--- src/rtl/riscv_misalign_split.sv ---
// Misaligned data access splitter between membuf and the data BIU.
// Macro RISCV_MISALIGN_SPLIT_EN enables byte-beat splitting; otherwise misaligned accesses are rejected.
package riscv_misalign_split_pkg;
    typedef enum logic [1:0] {
        BYTE  = 2'd0,
        HWORD = 2'd1,
        WORD  = 2'd2,
        DWORD = 2'd3
    } biu_size_t;

    typedef logic [2:0] biu_prot_t;
endpackage

module riscv_misalign_split
    import riscv_misalign_split_pkg::*;
#(
    parameter int XLEN = 32
) (
    input  logic            clk_i,
    input  logic            rst_i,
    input  logic            flush_i,
    input  logic            req_i,
    input  logic [XLEN-1:0] adr_i,
    input  biu_size_t       size_i,
    input  logic            lock_i,
    input  biu_prot_t       prot_i,
    input  logic            we_i,
    input  logic [XLEN-1:0] d_i,
    output logic            ack_o,
    output logic [XLEN-1:0] q_o,
    output logic            err_o,
    output logic            misaligned_o,
    output logic            busy_o,
    output logic            req_o,
    input  logic            ack_i,
    output logic [XLEN-1:0] adr_o,
    output biu_size_t       size_o,
    output logic            lock_o,
    output biu_prot_t       prot_o,
    output logic            we_o,
    output logic [XLEN-1:0] d_o,
    input  logic [XLEN-1:0] q_i,
    input  logic            err_i
);

    localparam int LB = (XLEN == 64) ? 3 : 2;

    function automatic logic is_misaligned(
        input biu_size_t  s,
        input logic [2:0] a
    );
        logic m;
        m = 1'b0;
        case (s)
            BYTE:    m = 1'b0;
            HWORD:   m = a[0];
            WORD:    m = |a[1:0];
            DWORD:   m = (XLEN == 64) && (|a);
            default: m = 1'b0;
        endcase
        return m;
    endfunction

    logic mis;
    assign mis = req_i && is_misaligned(size_i, adr_i[2:0]);

`ifdef RISCV_MISALIGN_SPLIT_EN

    typedef enum logic [1:0] {
        IDLE,
        SPLIT,
        DRAIN
    } state_t;

    function automatic logic [2:0] last_beat(input biu_size_t s);
        logic [2:0] r;
        r = 3'd0;
        case (s)
            HWORD:   r = 3'd1;
            WORD:    r = 3'd3;
            DWORD:   r = 3'd7;
            default: r = 3'd0;
        endcase
        return r;
    endfunction

    state_t          state_q, state_d;
    logic [2:0]      cnt_q, cnt_d;
    logic [XLEN-1:0] qbuf_q, qbuf_d;
    logic [XLEN-1:0] adr_lat, d_lat;
    biu_size_t       size_lat;
    biu_prot_t       prot_lat;
    logic            we_lat;
    logic            latch;
    logic [XLEN-1:0] beat_adr;
    logic [XLEN-1:0] q_merge;
    logic [LB-1:0]   lane;
    logic            last;

    assign beat_adr = adr_lat + XLEN'(cnt_q);
    assign lane     = beat_adr[LB-1:0];
    assign last     = (cnt_q == last_beat(size_lat));

    // buffered bytes plus the byte arriving on this beat
    always_comb begin
        q_merge = qbuf_q;
        q_merge[{lane, 3'b000} +: 8] = q_i[{lane, 3'b000} +: 8];
    end

    always_comb begin
        state_d      = state_q;
        cnt_d        = cnt_q;
        qbuf_d       = qbuf_q;
        latch        = 1'b0;
        req_o        = req_i;
        adr_o        = adr_i;
        size_o       = size_i;
        lock_o       = lock_i;
        prot_o       = prot_i;
        we_o         = we_i;
        d_o          = d_i;
        ack_o        = ack_i;
        q_o          = q_i;
        err_o        = err_i;
        misaligned_o = 1'b0;
        busy_o       = (state_q != IDLE);

        unique case (state_q)
            IDLE: begin
                if (mis) begin
                    req_o   = 1'b0;
                    ack_o   = 1'b0;
                    err_o   = 1'b0;
                    latch   = 1'b1;
                    cnt_d   = 3'd0;
                    qbuf_d  = '0;
                    state_d = SPLIT;
                end
            end
            SPLIT, DRAIN: begin
                req_o  = 1'b1;
                adr_o  = beat_adr;
                size_o = BYTE;
                lock_o = 1'b1;
                prot_o = prot_lat;
                we_o   = we_lat;
                d_o    = d_lat;
                ack_o  = 1'b0;
                err_o  = 1'b0;
                q_o    = q_merge;
                if (state_q == DRAIN) begin
                    if (ack_i) state_d = IDLE;
                end else if (ack_i) begin
                    if (!we_lat) qbuf_d = q_merge;
                    if (flush_i) begin
                        state_d = IDLE;
                    end else if (err_i || last) begin
                        ack_o   = 1'b1;
                        err_o   = err_i;
                        state_d = IDLE;
                    end else begin
                        cnt_d = cnt_q + 3'd1;
                    end
                end else if (flush_i) begin
                    state_d = DRAIN;
                end
            end
            default: state_d = IDLE;
        endcase

        if (rst_i) begin
            req_o        = 1'b0;
            ack_o        = 1'b0;
            err_o        = 1'b0;
            misaligned_o = 1'b0;
            busy_o       = 1'b0;
            adr_o        = adr_i;
            size_o       = size_i;
            lock_o       = lock_i;
            prot_o       = prot_i;
            we_o         = we_i;
            d_o          = d_i;
            q_o          = q_i;
        end
    end

    always_ff @(posedge clk_i) begin
        if (rst_i) begin
            state_q <= IDLE;
            cnt_q   <= 3'd0;
            qbuf_q  <= '0;
        end else begin
            state_q <= state_d;
            cnt_q   <= cnt_d;
            qbuf_q  <= qbuf_d;
        end
    end

    always_ff @(posedge clk_i) begin
        if (latch) begin
            adr_lat  <= adr_i;
            size_lat <= size_i;
            we_lat   <= we_i;
            d_lat    <= d_i;
            prot_lat <= prot_i;
        end
    end

`else

    // no sequencing state in this build
    logic unused_in;
    assign unused_in = ^{clk_i, flush_i};

    always_comb begin
        req_o        = req_i;
        adr_o        = adr_i;
        size_o       = size_i;
        lock_o       = lock_i;
        prot_o       = prot_i;
        we_o         = we_i;
        d_o          = d_i;
        ack_o        = ack_i;
        q_o          = q_i;
        err_o        = err_i;
        misaligned_o = 1'b0;
        busy_o       = 1'b0;
        if (mis) begin
            req_o        = 1'b0;
            ack_o        = 1'b1;
            misaligned_o = 1'b1;
            q_o          = '0;
            err_o        = 1'b0;
        end
        if (rst_i) begin
            req_o        = 1'b0;
            ack_o        = 1'b0;
            err_o        = 1'b0;
            misaligned_o = 1'b0;
            q_o          = q_i;
        end
    end

`endif

endmodule
--- config.mk ---
export PLATFORM = ihp-sg13g2
export DESIGN_NAME = riscv_misalign_split
export DESIGN_NICKNAME = d
export VERILOG_FILES = /design/src/rtl/riscv_misalign_split.sv
export SDC_FILE = /design/constraint.sdc
export NUM_CORES = 1
export LEC_CHECK = 0
export ABC_AREA = 1
export BUFFER_PORTS_ARGS = -buffer_cell sg13g2_buf_1
export CAP_MARGIN = 20
export CORE_MARGIN = 20
export CORE_UTILIZATION = 25
export DETAILED_ROUTE_END_ITERATION = 12
export GPL_ROUTABILITY_DRIVEN = 0
export GPL_TIMING_DRIVEN = 0
export PLACE_DENSITY = 0.91
export SETUP_SLACK_MARGIN = 0.05
export SYNTH_ARGS = -nofsm -noshare
export SYNTH_HDL_FRONTEND = slang
export SYNTH_SLANG_ARGS = --single-unit
--- constraint.sdc ---
create_clock -name vclk -period 1.2
set_input_delay 0.06 -clock vclk [all_inputs]
set_output_delay 0.06 -clock vclk [all_outputs]
set_load 0.02 [all_outputs]
==> run metrics <==
outcome complete, no violations; Die H ~110 um; Design Area, Final 2300 um2; max-fanout violation count 0; number of clock buffers in the layout 0; Total Routing Usage GR 8.30%; hpwl dp 7380 um; commonest non-fill, non-tap cell in the layout buf_1; ANT nets after route 0; CP bufs+invs 6; critical path class in2out; slowest CP cell buf_1; Worst path max stage delay between 0.2 and 0.25 ns; Tmin final 1.07 ns; Initial Util a little over a quarter; Final Util 52.4%; WL per Instance 27.0 um; Register Area 0 um2; Critical Path, Cell by Cell buf_1 -> nor2_2 -> inv_1 -> nand2_2 -> nor3_2 -> buf_8 -> buf_8 -> buf_1 -> nor2b_2 -> buf_1; synth unique cells 15; syn_nets 237; Leak 143 nW; Syn Area/Cell 9.17 um2; total combinational power roughly 0.40 mW; Syn Std Cell Area 1170 um2; post-route clock period utilization 89.1%; Setup TNS Final 0 ns; Slew headroom 90.9%; Tap Count 0; Pint 0.167 mW; Hold EP adr_o[7]; Die Area 11,800 um2; Yosys warnings 0; P per Cell Area 173 nW/um2; initial antenna violation count 0; worst hold start adr_i[7]; Max Fclk ~940 MHz; num sequential 0; Worst setup EP type primary output; sequential power share 0%; RSZ-0062 raised after global routing no; Sw Ratio 57.9%; row cnt 17; critical path peak fanout 8; Pwr top combinational cells; Ports ~220; WHS Path Cells 2; Slew Limit Fails 0; Cells after Synth 128; Layout area overhead 95.5%; CP Launch Type input pin; Starting DRT DRC Count 64; via count 1,086; core region area 4380 um2; grt total ovfl 0; Hold Crit Class in2out; Die Span X 109 um; critical path arrival about 1 ns; share of cells above drive strength 1 14.3%; DRC viols 0; final WL 7560 um; fin nets 391; number of detailed-route iterations in the first pass 4; Sequential Power 0 mW; number of global-route vias before repair around 1,200; first-pass GRT wire length slightly above 10,000 um; Seq/Total Area, Yosys 0%; Final Hold Viols 0; Max Cap Viol 0; Largest delay share family, worst path buffers and inverters; Worst Tran Pin Value approximately 0.23 ns; largest net degree at the start of global routing 9; Gate power share 100.0%; antenna cell count 0; port bufs 147; dpl cell area 2260 um2; Req. time, crit path approximately 1.1 ns; maximum VDD drop ~0.99 mV; commonest non-fill, non-tap cells in the layout 222 x buf_1, 29 x nor2b_2, 5 x inv_1, 5 x nand2_1, 4 x buf_8; CP dominant cell by count buf_1; vias per inst 3.88; Setup violations, final 0; switching power 0.230 mW
-- per-layer routing --
layer   part of all wire [%]  vias to the layer above  wire [um]  global-route usage, %
Metal4                  0.28                        0         21                      0
Metal5                     0                        -          0                      0
Metal3                    47                        6       3570                   13.6
Metal1                     -                      612          -                      -
Metal2                    53                      468       3970                   20.4
-- per-stage QoR --
step	power (mW)	hold WS (ns)	setup slack [ns]	cells
after global placement	0.387	0.278	0.253	275
after floorplan	0.245	0.206	0.536	128
after detailed placement	0.396	0.277	0.00590	278
final	0.397	0.273	0.131	280
after CTS	0.400	0.277	0.124	280
after global routing	0.426	0.282	0.0589	280
-- Yosys cell counts (all sizes together) --
| master | count | share of area, % |
|---|---|---|
| nor2 | 1 | 0.93 |
| nand3 | 1 | 0.77 |
| inv | 6 | 3.2 |
| nand2 | 6 | 4.0 |
| nor3 | 2 | 2.2 |
| nor2b | 32 | 34 |
| tielo | 1 | 0.62 |
| buf | 75 | 51 |
| a21oi | 4 | 4.0 |
-- cell type report --
cell class | count | area [um2]
multi-input cells | 46 | 535
inverters | 6 | 38.1
plain buffers | 75 | 593
fillers | 287 | 2080
tie cells | 1 | 7.26
repair buffers | 152 | 1120
-- power groups by stage --
stage	Combinational [mW]	Sequential, mW	Clock [mW]
after floorplan	0.245	0	0
after global placement	0.387	0	0
after detailed placement	0.396	0	0
after CTS	0.400	0	0
after global routing	0.426	0	0
-- cell families (layout without fill, tap and decap cells) --
group	Yosys count	count (layout)	synth area share, %
buffers and inverters	81	233	53.8
AND/OR/NAND/NOR	42	42	41.6
AO/OA/AOI/OAI	4	4	4.02
other	1	1	0.618
-- what timing repair did --
item | 4_1_cts | 5_1_grt
hold buffers | 0 | 0
gates resized for setup | 0 | 1
setup endpoints to repair | 24 | 1
hold endpoints to repair | 0 | 0
setup buffers | 2 | 0
pin swaps | 1 | 0
-- worst max path at each step --
stage | startpoint | end | slack (ns) | depth (start not counted)
2_1_floorplan | req_i | q_o[22] | 0.54 | 6
3_3_place_gp | size_i[0] | q_o[25] | 0.25 | 8
3_5_place_dp | size_i[0] | q_o[21] | 0.006 | 9
4_1_cts | size_i[0] | q_o[21] | 0.12 | 10
5_1_grt | size_i[0] | q_o[4] | 0.06 | 10
6_report | size_i[0] | q_o[4] | 0.13 | 10
Note: power is estimated with default switching activity, not from simulation.
